File: config.mk
export PLATFORM = ihp-sg13g2
export DESIGN_NAME = lcd_mmio_controller
export DESIGN_NICKNAME = d
export VERILOG_FILES = /design/src/rtl/lcd_mmio_controller.sv
export SDC_FILE = /design/constraint.sdc
export NUM_CORES = 1
export LEC_CHECK = 0
export BUFFER_PORTS_ARGS = -buffer_cell sg13g2_buf_2
export CAP_MARGIN = 20
export CORE_AREA = 25 25 157 160
export DETAILED_ROUTE_END_ITERATION = 10
export DIE_AREA = 0 0 182 185
export PLACE_DENSITY = 0.86
export SYNTH_ARGS = -nofsm -noshare
export SYNTH_HDL_FRONTEND = slang
export SYNTH_SLANG_ARGS = --single-unit
File: constraint.sdc
create_clock -name clk -period 2.55 [get_ports clk]
set_input_delay 0.6375 -clock clk [delete_from_list [all_inputs] [get_ports clk]]
set_output_delay 0.6375 -clock clk [all_outputs]
set_load 0.005 [all_outputs]
File: src/rtl/lcd_mmio_controller.sv
// ----------------------------------------------------------------------------
// lcd_mmio_controller
//   Memory-mapped HD44780-style LCD port. CPU stores to the DATA/CMD registers
//   are queued in a small FIFO; a timing FSM replays each entry onto the LCD
//   pins with programmable setup / pulse / hold / settle cycles.
//
//   Register map (addr[3:2]):
//     0 DATA   W  push {rs=1, wdata[7:0]}            reads 0
//     1 CMD    W  push {rs=0, wdata[7:0]}            reads 0
//     2 STATUS R  [0] busy [1] full [2] empty [8] overflow [23:16] fill count
//     3 CTRL   W  [0] clear overflow, [1] flush FIFO reads 0
//
// Ports
//   clk         system clock
//   rst_n       synchronous active-low reset
//   sel         chip select from the top-level address decode
//   addr        byte offset (addr[3:2] decoded)
//   wdata       store data
//   wenable     byte write enables (write when sel && wenable[0])
//   rdata       combinational read data selected by addr
//   lcd_data    LCD data bus
//   lcd_ctrl    {RS, RW}, RW always 0
//   lcd_enable  LCD enable strobe
//   busy        transfer in progress or FIFO not empty
// ----------------------------------------------------------------------------
module lcd_mmio_controller #(
    parameter int FIFO_DEPTH      = 8,
    parameter int SETUP_CYCLES    = 2,
    parameter int PULSE_CYCLES    = 4,
    parameter int HOLD_CYCLES     = 2,
    parameter int CMD_WAIT_CYCLES = 64
) (
    input  logic        clk,
    input  logic        rst_n,
    input  logic        sel,
    input  logic [3:0]  addr,
    input  logic [31:0] wdata,
    input  logic [3:0]  wenable,
    output logic [31:0] rdata,
    output logic [7:0]  lcd_data,
    output logic [1:0]  lcd_ctrl,
    output logic        lcd_enable,
    output logic        busy
);

    localparam int PTR_W = $clog2(FIFO_DEPTH);
    localparam int CNT_W = PTR_W + 1;
    localparam int TMR_W = 16;

    localparam logic [CNT_W-1:0] FIFO_FULL_CNT = CNT_W'(FIFO_DEPTH);
    localparam logic [TMR_W-1:0] SETUP_LOAD    = TMR_W'(SETUP_CYCLES - 1);
    localparam logic [TMR_W-1:0] PULSE_LOAD    = TMR_W'(PULSE_CYCLES - 1);
    localparam logic [TMR_W-1:0] HOLD_LOAD     = TMR_W'(HOLD_CYCLES - 1);
    localparam logic [TMR_W-1:0] WAIT_LOAD     = TMR_W'(CMD_WAIT_CYCLES - 1);
    localparam bit               HAS_WAIT      = (CMD_WAIT_CYCLES != 32'sd0);

    typedef enum logic [2:0] {
        ST_IDLE  = 3'd0,
        ST_SETUP = 3'd1,
        ST_PULSE = 3'd2,
        ST_HOLD  = 3'd3,
        ST_WAIT  = 3'd4
    } state_t;

    // FIFO storage and bookkeeping
    logic [8:0]       mem_r [FIFO_DEPTH];
    logic [PTR_W-1:0] wr_ptr_r;
    logic [PTR_W-1:0] rd_ptr_r;
    logic [CNT_W-1:0] count_r;
    logic             overflow_r;

    // Timing FSM and LCD pin registers
    state_t           state_r;
    state_t           state_nxt_s;
    logic [TMR_W-1:0] tmr_r;
    logic [TMR_W-1:0] tmr_nxt_s;
    logic             en_r;
    logic             en_nxt_s;
    logic [7:0]       data_r;
    logic [7:0]       data_nxt_s;
    logic [1:0]       ctrl_r;
    logic [1:0]       ctrl_nxt_s;

    // Bus decode and FIFO control
    logic             wr_s;
    logic             push_req_s;
    logic             push_rs_s;
    logic             ctrl_wr_s;
    logic             flush_s;
    logic             ovf_clr_s;
    logic             ovf_set_s;
    logic             push_ok_s;
    logic             pop_s;
    logic             full_s;
    logic             empty_s;
    logic             busy_s;
    logic [8:0]       head_s;
    logic [7:0]       fill_s;
    logic [31:0]      rdata_s;
    logic             unused_s;

    assign wr_s       = sel && wenable[0];
    assign push_req_s = wr_s && ((addr[3:2] == 2'd0) || (addr[3:2] == 2'd1));
    assign push_rs_s  = (addr[3:2] == 2'd0);
    assign ctrl_wr_s  = wr_s && (addr[3:2] == 2'd3);
    assign flush_s    = ctrl_wr_s && wdata[1];
    assign ovf_clr_s  = ctrl_wr_s && wdata[0];

    assign full_s     = (count_r == FIFO_FULL_CNT);
    assign empty_s    = (count_r == {CNT_W{1'b0}});
    // A flush discards a same-cycle push outright, so it never counts as overflow.
    assign push_ok_s  = push_req_s && !full_s && !flush_s;
    assign ovf_set_s  = push_req_s && full_s && !flush_s;
    assign head_s     = mem_r[rd_ptr_r];
    assign busy_s     = (state_r != ST_IDLE) || !empty_s;
    assign fill_s     = 8'(count_r);

    assign unused_s   = ^{wdata[31:8], wenable[3:1], addr[1:0]};

    // FIFO payload storage; contents are only meaningful below count_r.
    always_ff @(posedge clk) begin
        if (push_ok_s) begin
            mem_r[wr_ptr_r] <= {push_rs_s, wdata[7:0]};
        end
    end

    // FIFO pointers and fill count; a pop already taken by the FSM survives a flush.
    always_ff @(posedge clk) begin
        if (!rst_n) begin
            wr_ptr_r <= {PTR_W{1'b0}};
            rd_ptr_r <= {PTR_W{1'b0}};
            count_r  <= {CNT_W{1'b0}};
        end else if (flush_s) begin
            wr_ptr_r <= {PTR_W{1'b0}};
            rd_ptr_r <= {PTR_W{1'b0}};
            count_r  <= {CNT_W{1'b0}};
        end else begin
            if (push_ok_s) begin
                wr_ptr_r <= wr_ptr_r + {{(PTR_W-1){1'b0}}, 1'b1};
            end else begin
                wr_ptr_r <= wr_ptr_r;
            end
            if (pop_s) begin
                rd_ptr_r <= rd_ptr_r + {{(PTR_W-1){1'b0}}, 1'b1};
            end else begin
                rd_ptr_r <= rd_ptr_r;
            end
            case ({push_ok_s, pop_s})
                2'b10:   count_r <= count_r + {{(CNT_W-1){1'b0}}, 1'b1};
                2'b01:   count_r <= count_r - {{(CNT_W-1){1'b0}}, 1'b1};
                default: count_r <= count_r;
            endcase
        end
    end

    // Sticky overflow flag; a set in the same cycle as a clear wins.
    always_ff @(posedge clk) begin
        if (!rst_n) begin
            overflow_r <= 1'b0;
        end else if (ovf_set_s) begin
            overflow_r <= 1'b1;
        end else if (ovf_clr_s) begin
            overflow_r <= 1'b0;
        end else begin
            overflow_r <= overflow_r;
        end
    end

    // Next-state logic; one down-counter is reloaded on every state entry.
    always_comb begin
        state_nxt_s = state_r;
        tmr_nxt_s   = tmr_r;
        en_nxt_s    = en_r;
        data_nxt_s  = data_r;
        ctrl_nxt_s  = ctrl_r;
        pop_s       = 1'b0;
        case (state_r)
            ST_IDLE: begin
                if (!empty_s) begin
                    pop_s       = 1'b1;
                    data_nxt_s  = head_s[7:0];
                    ctrl_nxt_s  = {head_s[8], 1'b0};
                    tmr_nxt_s   = SETUP_LOAD;
                    state_nxt_s = ST_SETUP;
                end else begin
                    state_nxt_s = ST_IDLE;
                end
            end
            ST_SETUP: begin
                if (tmr_r == {TMR_W{1'b0}}) begin
                    en_nxt_s    = 1'b1;
                    tmr_nxt_s   = PULSE_LOAD;
                    state_nxt_s = ST_PULSE;
                end else begin
                    tmr_nxt_s   = tmr_r - {{(TMR_W-1){1'b0}}, 1'b1};
                end
            end
            ST_PULSE: begin
                if (tmr_r == {TMR_W{1'b0}}) begin
                    en_nxt_s    = 1'b0;
                    tmr_nxt_s   = HOLD_LOAD;
                    state_nxt_s = ST_HOLD;
                end else begin
                    tmr_nxt_s   = tmr_r - {{(TMR_W-1){1'b0}}, 1'b1};
                end
            end
            ST_HOLD: begin
                if (tmr_r == {TMR_W{1'b0}}) begin
                    // Instructions (rs=0) need the extra controller settle time.
                    if (!ctrl_r[1] && HAS_WAIT) begin
                        tmr_nxt_s   = WAIT_LOAD;
                        state_nxt_s = ST_WAIT;
                    end else begin
                        state_nxt_s = ST_IDLE;
                    end
                end else begin
                    tmr_nxt_s   = tmr_r - {{(TMR_W-1){1'b0}}, 1'b1};
                end
            end
            ST_WAIT: begin
                if (tmr_r == {TMR_W{1'b0}}) begin
                    state_nxt_s = ST_IDLE;
                end else begin
                    tmr_nxt_s   = tmr_r - {{(TMR_W-1){1'b0}}, 1'b1};
                end
            end
            default: begin
                en_nxt_s    = 1'b0;
                tmr_nxt_s   = {TMR_W{1'b0}};
                state_nxt_s = ST_IDLE;
            end
        endcase
    end

    // FSM state, shared timer and registered LCD pins; reset aborts a transfer at once.
    always_ff @(posedge clk) begin
        if (!rst_n) begin
            state_r <= ST_IDLE;
            tmr_r   <= {TMR_W{1'b0}};
            en_r    <= 1'b0;
            data_r  <= 8'h00;
            ctrl_r  <= 2'b00;
        end else begin
            state_r <= state_nxt_s;
            tmr_r   <= tmr_nxt_s;
            en_r    <= en_nxt_s;
            data_r  <= data_nxt_s;
            ctrl_r  <= ctrl_nxt_s;
        end
    end

    // Read mux; independent of sel so the top level can register it as it likes.
    always_comb begin
        rdata_s = 32'h0000_0000;
        case (addr[3:2])
            2'd2:    rdata_s = {8'h00, fill_s, 7'h00, overflow_r, 5'h00, empty_s, full_s, busy_s};
            default: rdata_s = 32'h0000_0000;
        endcase
    end

    assign rdata      = rdata_s;
    assign lcd_data   = data_r;
    assign lcd_ctrl   = ctrl_r;
    assign lcd_enable = en_r;
    assign busy       = busy_s;

`ifndef SYNTHESIS
    // Echo characters written to the display onto the simulation console.
    always @(negedge en_r) begin
        if (ctrl_r == 2'b10) begin
            $write("%c", data_r);
        end
    end
`endif

endmodule

======== Yosys cells after proc, flatten, opt, wreduce, memory -nomap -nowiden ========
Memories as Yosys holds them, arrays and structs flattened. A register that Yosys moved wholly into a read port is not among the register bits.
Cells that the tools add are included.
cells by class
  $add $sub $neg .......................... 5
  equal/unequal tests ..................... 17
  bitwise logic cells ..................... 3
  multiplexer cells ....................... 25
  reduce and logical (&&, ||, !) cells .... 28
operator list
  cell                     count
  $mux W16                 6
  $pmux W16 S5             1
  $mux W20                 1
  $logic_not A16 Y1        1
  $sub A16 B1 Y16 const B  1
  $mux W3                  5
  $pmux W3 S5              1
  $ne A2 B2 Y1 const B     6
  $logic_and A1 B1 Y1      9
  $mux W1                  9
  $pmux W4 S2              1
  $add A3 B1 Y3 const B    2
  $eq A2 B2 Y1 const B     3
  $eq A3 B2 Y1 const B     2
  $reduce_and A3 Y1        2
  $add A4 B1 Y4 const B    1
  $eq A2 B1 Y1 const B     2
  $eq A4 B4 Y1 const B     1
  $logic_not A1 Y1         4
  $logic_not A4 Y1         1
  $reduce_and A4 Y1        1
  $reduce_bool A2 Y1       2
  $sub A4 B1 Y4 const B    1
  $eq A3 B1 Y1 const B     1
  other kinds (11)         14
storage, ports and cells
  register bits after elaboration ......... 31
  bits of input ports ..................... 43
  memories ................................ 1
  word-level logic and storage cells ...... 86
  output and inout bits ................... 44
  bits in writable memories ............... 72
memories
  name   depth  bits a word  rd ports  clocked after Yosys merged registers in  wr ports  RTL line  text
  mem_r  8      9            1         1                                        1         66        logic [8:0] mem_r [FIFO_DEPTH];

======== Longest topological paths before layout ========
Gate-level depths: netlist (run 1).
  depth in word-level cells ............... 7
  mapped depth ............................ 9
  depth with buffers taken out ............ 6

======== Least setup slack after synthesis (run 1) ========
Ideal clock, no wire load.
  path kind ............................... in2reg
  start ................................... input port addr[3]
  end ..................................... memory mem_r[5][8]
  setup time .............................. 0.118 ns
  required time ........................... 2.432 ns
  path buffers ............................ 1
  stages on the path ...................... 6
  setup slack ............................. 0.923 ns
  arrival ................................. 1.508 ns
  cells stage by stage .................... nand3b_1 -> a21oi_2 -> and2_1 -> nand3_1 -> buf_2 -> mux2_1
on the way
  cells in the longest elaborated chain, start to end .. 7
  elaborated cells on any way between the ends .. 12
  those cells by class .................... 2 x eq/ne; 2 x mux; 8 x reduce/logical
ends and longest elaborated chain
  item                                                       RTL line  text
  start: declaration                                         36        input logic [3:0] addr,
  $eq A2 B1 Y1 (tied with other cells)                       103       assign push_req_s = wr_s && ((addr[3:2] == 2'd0) || (addr[3:2] == 2'd1));
  $logic_or A1 B1 Y1 or $logic_and A1 B1 Y1 (tied branches)  103, 105
  $logic_and A1 B1 Y1 (on tied branches)                     103, 106
  $logic_and A1 B1 Y1 or $logic_not A1 Y1 (tied branches)    112       assign push_ok_s = push_req_s && !full_s && !flush_s;
  $logic_and A1 B1 Y1                                        112
  $mux W1                                                    122       if (push_ok_s) begin
  $mux W1 (implied by the code)                              123       mem_r[wr_ptr_r] <= {push_rs_s, wdata[7:0]};
  end: declaration                                           66
Several ways; a longest one is shown, not always the timed one.

======== Worst setup path after layout (run 1) ========
  start ................................... register count_r[3]
  end ..................................... output port busy
on the way
  cells in the longest elaborated chain, start to end .. 3
ends and longest elaborated chain
  item                      RTL line  text
  start: declaration        69        logic [CNT_W-1:0] count_r;
  start signal: assignment  132       count_r <= {CNT_W{1'b0}};
  start signal: assignment  136       count_r <= {CNT_W{1'b0}};
  start signal: assignment  149       2'b10: count_r <= count_r + {{(CNT_W-1){1'b0}}, 1'b1};
  $logic_not A4 Y1          110       assign empty_s = (count_r == {CNT_W{1'b0}});
  $logic_not A1 Y1          -
  $logic_or A1 B1 Y1        115       assign busy_s = (state_r != ST_IDLE) || !empty_s;
  end: declaration          43        output logic busy
Every way passes these cells.

==> results.md, run 1 <==
- Total wire length: 17.3 mm
- Largest family of logic cells by synthesized area: multiplexers
- Post-synthesis mux area share: 18.4%
- Routed length per instance: 25.7 µm
- Post-CTS Setup Bufs: 0
- Netlist cell types: 36
- Total clock buffers created by CTS: 17
- Min-Delay Path Class: flip-flop to flip-flop
- Die H: 185 µm
- DR DRC count: 0
- Max cap viols: 0
- Final Non-Filler Cells: 674
- Setup slack, reg-to-reg: 920 ps
- DP Worst Slack: 510 ps
- DIE AREA: 33700 µm²
- Setup TNS: 0 ps
- Worst-Margin Slew: 422 ps
- Clock Skews: 5.43 ps
- Die Wd: 182 µm
- Clk sink count: 112
- Clock Latency Late Sink: 340 ps
- CTS tree: built
- Gr ovfl total: 0
- Post-synthesis register bit count: 112
- Seq/Total Area, Yosys: 53.5%
- Cells after Synth: 515
- Gpl congestion: 0.515
- Hold_buf cts: 0
- Mean Syn Cell Area: 19.9 µm²
- Slowest stage delay, CP: 310 ps
- Io pins: 87
- Leak: 421 nW
- Simple-gate portion of the synthesized area: 14.3%
- CP Max Fanout: 7
- Critical Path RT: 1910 ps
- Initial antenna violation count: 0
- CTS H-tree lvls: 4
- Core region area: 17400 µm²
- First-pass GRT wire length: 27.5 mm
- Critical path class: flip-flop to output pin
- Final WS setup: 588 ps
- CP Capture Type: output pin
- Initial drt markers: 192
- Synth-to-Final Area Change: 13.7%
- Tcrit/Tclk final: 76.9%
- Total GRT Usage: 7.09%
- HPWL Detailed: 13.4 mm
- Initial Utilization: 59.0%
- Number of global-route vias before repair: 4177
- Startpoint class of the critical path: flip-flop
- Min Tclk post-route: 1960 ps
- Clock Path Buffers: 2
- Synth warn: 1
- Post-Synthesis Cell Area: 10300 µm²
- Synth area leaders: dfrbpq_1 53%, mux2_1 12%, mux4_1 6.7%, o21ai_1 3.4%, buf_1 3.2%
- First-pass detailed-route iteration total: 4
- Slowest cell on crit path: nor4_2
- Vias: 3942
- DR vias/cell: 5.85
- Fin nets: 719
- Buffers on Ports: 32
- Clock root buffer: buf_4
- Failing checks: max-fanout violations
- Fraction of layout cells with a size suffix above 1: 9.05%
- Max Slew Vio Count: 0
- Status: finished with violations
- CP cell instances: nor4_2 > and2_1 > inv_1 > buf_2
- Cell area power density: 473 nW/µm²
- Yosys top cell by area: dfrbpq_1
- Max-fanout violation count: 1
- Worst EP arrival: 1320 ps
- Complex-gate fraction of the synthesized area: 6.01%
- RSZ-0062 raised after global routing: false
- Inst Count DP: 657
- Max Clk Rate: 510 MHz
- Antenna violation net count after detailed routing: 0
- Worst VDD drop: 12600 µV
- Tap cells: 0
- Placement Rows: 35
- Worst relative slew slack: 83.2%
- Antenna cells: 0
- Largest net degree at the start of global routing: 17
- CTS clk-pin slew, worst paths: 40 ps
- Resized cells post-CTS: 0
- Synth Flop Type: dfrbpq_1
- Final Hold Violating Endpoints: 0
- Top cell type's share of synthesized area: 53.5%
- # setup viols final: 0
- XOR/XNOR Fraction of Synth Area: 2.12%
[metrics by stage]
| step | hold WS [ps] | total power, W | instance area (µm²) | utilization, % |
|---|---|---|---|---|
| finish | 274 | 0.00552 | 11700 | 67.0 |
| global route | 290 | 0.00579 | 11700 | 67.0 |
| CTS | 276 | 0.00552 | 11700 | 67.0 |
| detailed placement | 263 | 0.00465 | 11300 | 64.8 |
| global placement | 263 | 0.00458 | 11300 | 64.8 |
| floorplan | 246 | 0.00431 | 11200 | - |
[layer usage]
layer	vias to the layer above	GRT usage, %	wire, µm
Metal3	73	10.9	7480
Metal5	-	0	0
Metal2	1822	18.3	9440
Metal4	0	0.0270	408
Metal1	2047	-	-
[power breakdown]
part           switching (W)  internal, W
registers           0.000141      0.00277
clock network       0.000392     0.000473
logic               0.000947     0.000792
[critical path, delay by kind of cell, from the launching register on]
family	cells	cell delay, ps
simple gates	2	530
flops	1	230
buf+inv	2	220
[synthesized netlist by cell type (2+ instances only)]
cell type and number:
a22oi_1 3, a21oi_1 18, nand2_2 3, buf_8 3, nand2b_1 15, buf_2 13
nand2_1 34, o21ai_1 39, nor2_2 2, mux4_1 18, and2_1 13, nor4_1 4
xnor2_1 11, dfrbpq_1 112, buf_1 45, nor2_1 39, or3_1 4, nor4_2 2
nor3_1 9, nand4_1 4, a21oi_2 2, xor2_1 4, nand3_1 23, or2_1 2
nand3b_1 3, mux2_1 66, nor2b_1 6, a21o_1 3, inv_1 8
[worst paths after layout]
check / from / end / depth (start not counted)
max: count_r[3]$_SDFFE_PP0P_ / busy / 4
min: tmr_r[15]$_SDFFE_PN0P_ / tmr_r[15]$_SDFFE_PN0P_ / 2
min reg2reg: tmr_r[15]$_SDFFE_PN0P_ / tmr_r[15]$_SDFFE_PN0P_ / 2
max reg2reg: count_r[0]$_SDFFE_PP0P_ / mem_r[0][7]$_DFFE_PP_ / 8
[area by class of cell]
type                       instances  area, µm²
multi-input combinational        330       4180
inverter                           9       50.8
clock buffer                      17        392
fill                             810       5740
sequential                       112       5490
tie                              137        994
timing repair buffer              69        561
[kinds of logic after synthesis]
family	after synthesis
other	2
buffers and inverters	71
xor gates and xnor gates	15
AOI/OAI and AO/OA	65
DFF	112
and+or+nand+nor	166
muxes	84
[sequential cells by signal, summed over array words and instances (netlist names)]
| name | flops |
|---|---|
| count_r | 4 |
| lcd_ctrl | 1 |
| lcd_data | 8 |
| lcd_enable | 1 |
| mem_r | 72 |
| overflow_r | 1 |
| rd_ptr_r | 3 |
| state_r | 3 |
| tmr_r | 16 |
| wr_ptr_r | 3 |
[placed cells by master (no fill, tap or decap), drive strengths merged]
cell type / n
nor2: 41
or2: 2
nor3: 9
mux2: 66
and2: 13
xor2: 4
a21oi: 20
inv: 9
a22oi: 3
nand4: 4
nand3b: 3
nand3: 23
nand2: 37
and3: 1
dfrbpq: 112
o21ai: 39
nor2b: 6
nand2b: 16
buf: 86
or4: 1
tiehi: 112
tielo: 25
mux4: 18
nor4: 6
or3: 4
xnor2: 11
a21o: 3
Note: power is estimated with default switching activity, not from simulation.
==> run 2: changes to the inputs <==
ABC_AREA = 1   (was unset)
CORE_AREA = 25 25 160 163   (was 25 25 157 160)
DIE_AREA = 0 0 185 188   (was 0 0 182 185)
PLACE_DENSITY = 0.83   (was 0.86)
clock period = 1.9 ns   (was 2.55 ns; I/O delays follow)
==> results.md, run 2 <==
- Metal4 wire len: 935 µm
- Initial drt markers: 325
- Total Power: 0.00738 W
- FF-to-FF Start: tmr_r[0]$_SDFFE_PN0P_
- Post-synthesis register bit count: 112
- Clk sink count: 112
- Synth top cells by count: 112 x dfrbpq_1, 106 x nand2_1, 97 x a21oi_1, 80 x o21ai_1, 66 x nor2_1
- Total clock buffers created by CTS: 17
- Crit-path leading delay family: simple AND/OR/NAND/NOR gates
- Routed length per instance: 21.5 µm
- Tap cells: 0
- First-pass detailed-route iteration total: 4
- Die H: 188 µm
- Post-Synthesis Cell Area: 10100 µm²
- FF-to-FF path depth: 13
- WL Metal3: 7.34 mm
- Hold path cells: 2
- Clock root buffer: buf_4
- Most frequent cells in the layout: 112 x tiehi, 111 x dfrbpq_1, 105 x nand2_1
- CP cell instances: nor2_2 > nand4_1 > buf_2 > nor3_2 > nand4_1 > nor3_2 > nand4_1 > nor3_2 > nor2b_2 > inv_8 > buf_4 > nand2_1 > a21oi_1
- Fraction of layout cells with a size suffix above 1: 8.47%
- Critical path class: flip-flop to flip-flop
- DIE AREA: 34800 µm²
- Slowest stage delay, CP: 210 ps
- Yosys top cell by area: dfrbpq_1
- Cells after Synth: 678
- Max Slew Vio Count: 0
- # setup viols final: 0
- Gr ovfl total: 0
- Most common cell after layout, fill and taps aside: tiehi
- WL Metal2: 10.3 mm
- Vias: 4793
- HPWL Detailed: 14.7 mm
- Status: finished with violations
- Placement Rows: 36
- Cell area power density: 626 nW/µm²
- Min-Delay Path Class: flip-flop to flip-flop
- Antenna violation net count after detailed routing: 0
- Startpoint class of the critical path: flip-flop
- Antenna cells: 0
- Worst-Margin Slew: 313 ps
- Synth Flop Type: dfrbpq_1
- Mean Syn Cell Area: 15.0 µm²
- Core region area: 18300 µm²
- Number of global-route vias before repair: 4727
- RSZ-0062 raised after global routing: true
- Clock Latency Late Sink: 350 ps
- Max cap viols: 0
- Final WS setup: 157 ps
- Seq/Total Area, Yosys: 54.1%
- Hold Path Sink: mem_r[2][0]$_DFFE_PP_
- Tcrit/Tclk final: 91.7%
- Synth area leaders: dfrbpq_1 54%, a21oi_1 8.7%, nand2_1 7.6%, o21ai_1 7.2%, nor2_1 4.7%
- DP Worst Slack: 93.6 ps
- Netlist cell types: 30
- Top Layer Used: Metal4
- DR DRC count: 0
- Largest net degree at the start of global routing: 17
- Min Tclk post-route: 1740 ps
- Initial antenna violation count: 0
- Inst Count DP: 839
- Hold slack: 292 ps
- CTS tree: built
- Initial Utilization: 55.5%
- Instance area at placement: 11300 µm²
- Largest Register: mem_r
- Fin area: 11800 µm²
- Top cell type's share of synthesized area: 54.1%
- CP Max Fanout: 8
- Clock Path Buffers: 2
- Total wire length: 18.6 mm
- Top-count cell post-synth: dfrbpq_1
- Clock Skews: 7.83 ps
- Leak: 459 nW
- Max Clk Rate: 574 MHz
- Slowest cell on crit path: nand4_1
- Worst EP arrival: 1960 ps
- Setup slack, reg-to-reg: 160 ps
- Final Hold Violating Endpoints: 0
- CTS clk-pin slew, worst paths: 40 ps
- Buffers on Ports: 32
- Worst relative slew slack: 87.5%
- Io pins: 87
- DR vias/cell: 5.56
- CP Capture Type: flip-flop
- CTS H-tree lvls: 4
- Max reg flops: 72
- Gpl congestion: 0.531
- Hold_sp: mem_r[2][0]$_DFFE_PP_
- Total GRT Usage: 7.43%
- Final Non-Filler Cells: 862
- Critical Path RT: 2110 ps
- CP Buf/Inv Count: 3
- Synth warn: 1
- RR Endpoint: tmr_r[3]$_SDFFE_PN0P_
- Max-fanout violation count: 1
- Die Wd: 185 µm
- Worst VDD drop: 15200 µV
- First-pass GRT wire length: 30.2 mm
- Synth-to-Final Area Change: 16.3%
- Fin nets: 907
- Failing checks: max-fanout violations
## run 2: changes by cell type in the layout (fill, tap and decap cells not counted), moves of 12 or more
cell,change
inv_1,+57
nor2_1,+27
nand2_1,+71
mux4_1,-18
and2_1,-12
a21oi_1,+79
o21ai_1,+41
nand2b_1,-13
buf_1,+16
mux2_1,-66
## run 2: how the worst max path moves through the flow
stage,from,to,depth (start not counted)
after CTS,tmr_r[0]$_SDFFE_PN0P_,tmr_r[6]$_SDFFE_PN0P_,14
after detailed placement,tmr_r[0]$_SDFFE_PN0P_,tmr_r[6]$_SDFFE_PN0P_,14
final,tmr_r[0]$_SDFFE_PN0P_,tmr_r[3]$_SDFFE_PN0P_,13
after global routing,tmr_r[0]$_SDFFE_PN0P_,tmr_r[15]$_SDFFE_PN0P_,13
after global placement,sel,mem_r[6][3]$_DFFE_PP_,10
after floorplan,tmr_r[0]$_SDFFE_PN0P_,tmr_r[14]$_SDFFE_PN0P_,13
## run 2: what timing repair did
item | CTS | global route
gates resized for setup | 0 | 6
setup buffers | 0 | 6
hold buffers | 0 | 0
setup endpoints to repair | 0 | 13
## run 2: final cells by class
class,instances,area (µm²)
fill,919,6490
sequential,112,5490
multi-input combinational,437,3780
tie,137,994
timing repair buffer,92,760
clock buffer,17,392
inverter,67,383
## run 2: per-stage QoR
| step | TNS, ps | util (%) |
|---|---|---|
| floorplan | 0 | - |
| global placement | 0 | 62.0 |
| detailed placement | 0 | 62.0 |
| CTS | 0 | 64.2 |
| global route | -9.31 | 64.5 |
| finish | 0 | 64.5 |
## run 2: worst min-delay path: stages (launching register included)
cell and delay (ps):
dfrbpq_1 180, nand2_1 40, o21ai_1 40
## run 2: cells by family after synthesis
group | count (synthesis) | synth area share (%)
buffers and inverters | 127 | 8.56
other | 2 | 0.143
XOR/XNOR | 5 | 0.715
flip-flops | 112 | 54.1
AND/OR/NAND/NOR | 242 | 19.1
AO/OA/AOI/OAI | 190 | 17.4
## run 2: metal layers
layer   global-route usage [%]  vias up
Metal1                       -     2535
Metal2                    19.9     2117
Metal3                    10.5      141
Metal4                   0.329        0
Metal5                       0        -
## run 2: power breakdown
part | switching (W) | total (W) | internal [W]
Combinational | 0.00144 | 0.00229 | 0.000852
Clock | 0.000529 | 0.00117 | 0.000636
Sequential | 0.000176 | 0.00393 | 0.00375
==> run 3: changes to the inputs <==
CORE_AREA = 25 25 157 160   (was 25 25 160 163)
DIE_AREA = 0 0 182 185   (was 0 0 185 188)
PLACE_DENSITY = 0.86   (was 0.83)
clock period = 2.01 ns   (was 1.9 ns; I/O delays follow)
==> results.md, run 3 (synthesized netlist as in run 2, its figures left out) <==
- Fraction of layout cells with a size suffix above 1: 8.38%
- Final Hold Violating Endpoints: 0
- Clock Latency Late Sink: 340 ps
- Fin nets: 904
- Min Tclk post-route: 1980 ps
- Worst VDD drop: 19800 µV
- DR DRC count: 0
- Clk pwr share: 15.9%
- Max-fanout violation count: 1
- Die Wd: 182 µm
- Initial drt markers: 368
- CTS tree: built
- Initial antenna violation count: 0
- Die H: 185 µm
- WL Metal2: 10.5 mm
- Antenna cells: 0
- Tap cells: 0
- Io pins: 87
- Total GRT Usage: 7.74%
- Fill cell count: 821
- CTS clk-pin slew, worst paths: 40 ps
- Metal4 wire len: 818 µm
- Area of the multi-input gates: 3790 µm²
- Total clock buffers created by CTS: 17
- Clock Skews: 5.93 ps
- Max cap viols: 0
- Startpoint class of the critical path: flip-flop
- Buffers on Ports: 32
- CP Max Fanout: 5
- Hold path cells: 2
- Antenna violation net count after detailed routing: 0
- Register area: 5490 µm²
- Largest net degree at the start of global routing: 17
- Switching pwr: 0.00209 W
- CP cell instances: nor2_2 > nand4_1 > nor3_2 > nand4_1 > nor3_2 > buf_2 > nand2_2 > nor2_2 > nand3_1 > nand2_2 > inv_2 > buf_1 > o21ai_1 > a21oi_1
- WL Metal3: 7.88 mm
- Gpl congestion: 0.522
- Max Slew Vio Count: 0
- Vias: 4899
- Total wire length: 19.2 mm
- # setup viols final: 0
- Max Clk Rate: 506 MHz
- Gr ovfl total: 0
- Initial Utilization: 58.3%
- Synth-to-Final Area Change: 15.9%
- Switch share: 29.8%
- Core region area: 17400 µm²
- Slowest stage delay, CP: 220 ps
- Cell area power density: 596 nW/µm²
- FF-to-FF Start: tmr_r[0]$_SDFFE_PN0P_
- Critical path class: flip-flop to flip-flop
- Placement Rows: 35
- First-pass detailed-route iteration total: 5
- RR Endpoint: tmr_r[11]$_SDFFE_PN0P_
- Top Layer Used: Metal4
- Worst EP arrival: 2190 ps
- Most frequent cells in the layout: 112 x dfrbpq_1, 112 x tiehi, 104 x nand2_1
- CTS H-tree lvls: 4
- Setup TNS: 0 ps
- HPWL Detailed: 15.3 mm
- Internal: 0.00492 W
- FF-to-FF path depth: 14
- DR vias/cell: 5.70
- Largest Register: mem_r
- Clock Path Buffers: 2
- Status: finished with violations
- Worst-Margin Slew: 363 ps
- Max reg flops: 72
- Clock root buffer: buf_4
- Hold_sp: mem_r[1][1]$_DFFE_PP_
- Critical Path RT: 2220 ps
- Sequential share of power: 52.9%
- Worst relative slew slack: 85.5%
- First-pass GRT wire length: 30.3 mm
- Leak: 412 nW
- Clk sink count: 112
- Number of global-route vias before repair: 4760
- Min-Delay Path Class: flip-flop to flip-flop
- Total Power: 0.00701 W
- Combinational power share: 31.3%
- Routed length per instance: 22.3 µm
- Hold Path Sink: mem_r[1][1]$_DFFE_PP_
- Slowest cell on crit path: nand4_1
- Hold_buf cts: 0
- DIE AREA: 33700 µm²
- CP Capture Type: flip-flop
- Tcrit/Tclk final: 98.4%
- Setup slack, reg-to-reg: 30 ps
- Failing checks: max-fanout violations
## run 3: metrics by stage
step	cell area (µm²)	util [%]	setup WS (ps)	hold slack (ps)	instances
4_1_cts	11700	67.2	15.2	295	851
2_1_floorplan	11100	-	206	268	813
3_5_place_dp	11300	64.9	15.7	283	833
6_report	11800	67.6	31.9	296	859
5_1_grt	11800	67.6	-83.9	311	859
3_3_place_gp	11300	64.9	132	278	833
## run 3: worst max path at each step
stage | start | end | slack [ps] | cells past startpoint
6_report | tmr_r[0]$_SDFFE_PN0P_ | tmr_r[11]$_SDFFE_PN0P_ | 30 | 14
5_1_grt | tmr_r[0]$_SDFFE_PN0P_ | tmr_r[11]$_SDFFE_PN0P_ | -80 | 14
4_1_cts | tmr_r[0]$_SDFFE_PN0P_ | tmr_r[11]$_SDFFE_PN0P_ | 20 | 13
3_5_place_dp | tmr_r[0]$_SDFFE_PN0P_ | tmr_r[11]$_SDFFE_PN0P_ | 20 | 13
3_3_place_gp | tmr_r[0]$_SDFFE_PN0P_ | tmr_r[8]$_SDFFE_PN0P_ | 130 | 12
2_1_floorplan | tmr_r[0]$_SDFFE_PN0P_ | tmr_r[14]$_SDFFE_PN0P_ | 210 | 13
## run 3: what timing repair did
item,in CTS,in global routing
hold endpoints to repair,0,0
setup buffers,1,8
pin swaps,1,7
gates resized for setup,0,3
setup endpoints to repair,8,14
## run 3: worst max-delay path, delay by kind of cell, from the launching register on
family          cells  cell delay [ps]
simple gates        9             1180
flops               1              210
buf+inv             3              330
compound gates      2              140
## run 3: area by class of cell
cell class / instances / share of cell area (%)
tie cells: 137 / 8.45
flip-flops and latches: 112 / 46.6
clock buffers: 17 / 3.33
inverters: 67 / 3.22
repair buffers: 89 / 6.18
multi-input cells: 437 / 32.2
## run 3: routing by layer
| metal | up-vias | track usage [%] |
|---|---|---|
| Metal1 | 2525 | - |
| Metal2 | 2218 | 21.2 |
| Metal3 | 156 | 11.0 |
| Metal4 | 0 | 0.0675 |
| Metal5 | - | 0 |
## run 3: power groups by stage
stage	logic [W]	registers, W	clock network (W)
3_5_place_dp	0.00199	0.00374	0
6_report	0.00219	0.00371	0.00111
4_1_cts	0.00204	0.00371	0.00113
5_1_grt	0.00244	0.00373	0.00122
3_3_place_gp	0.00190	0.00372	0
2_1_floorplan	0.00154	0.00370	0
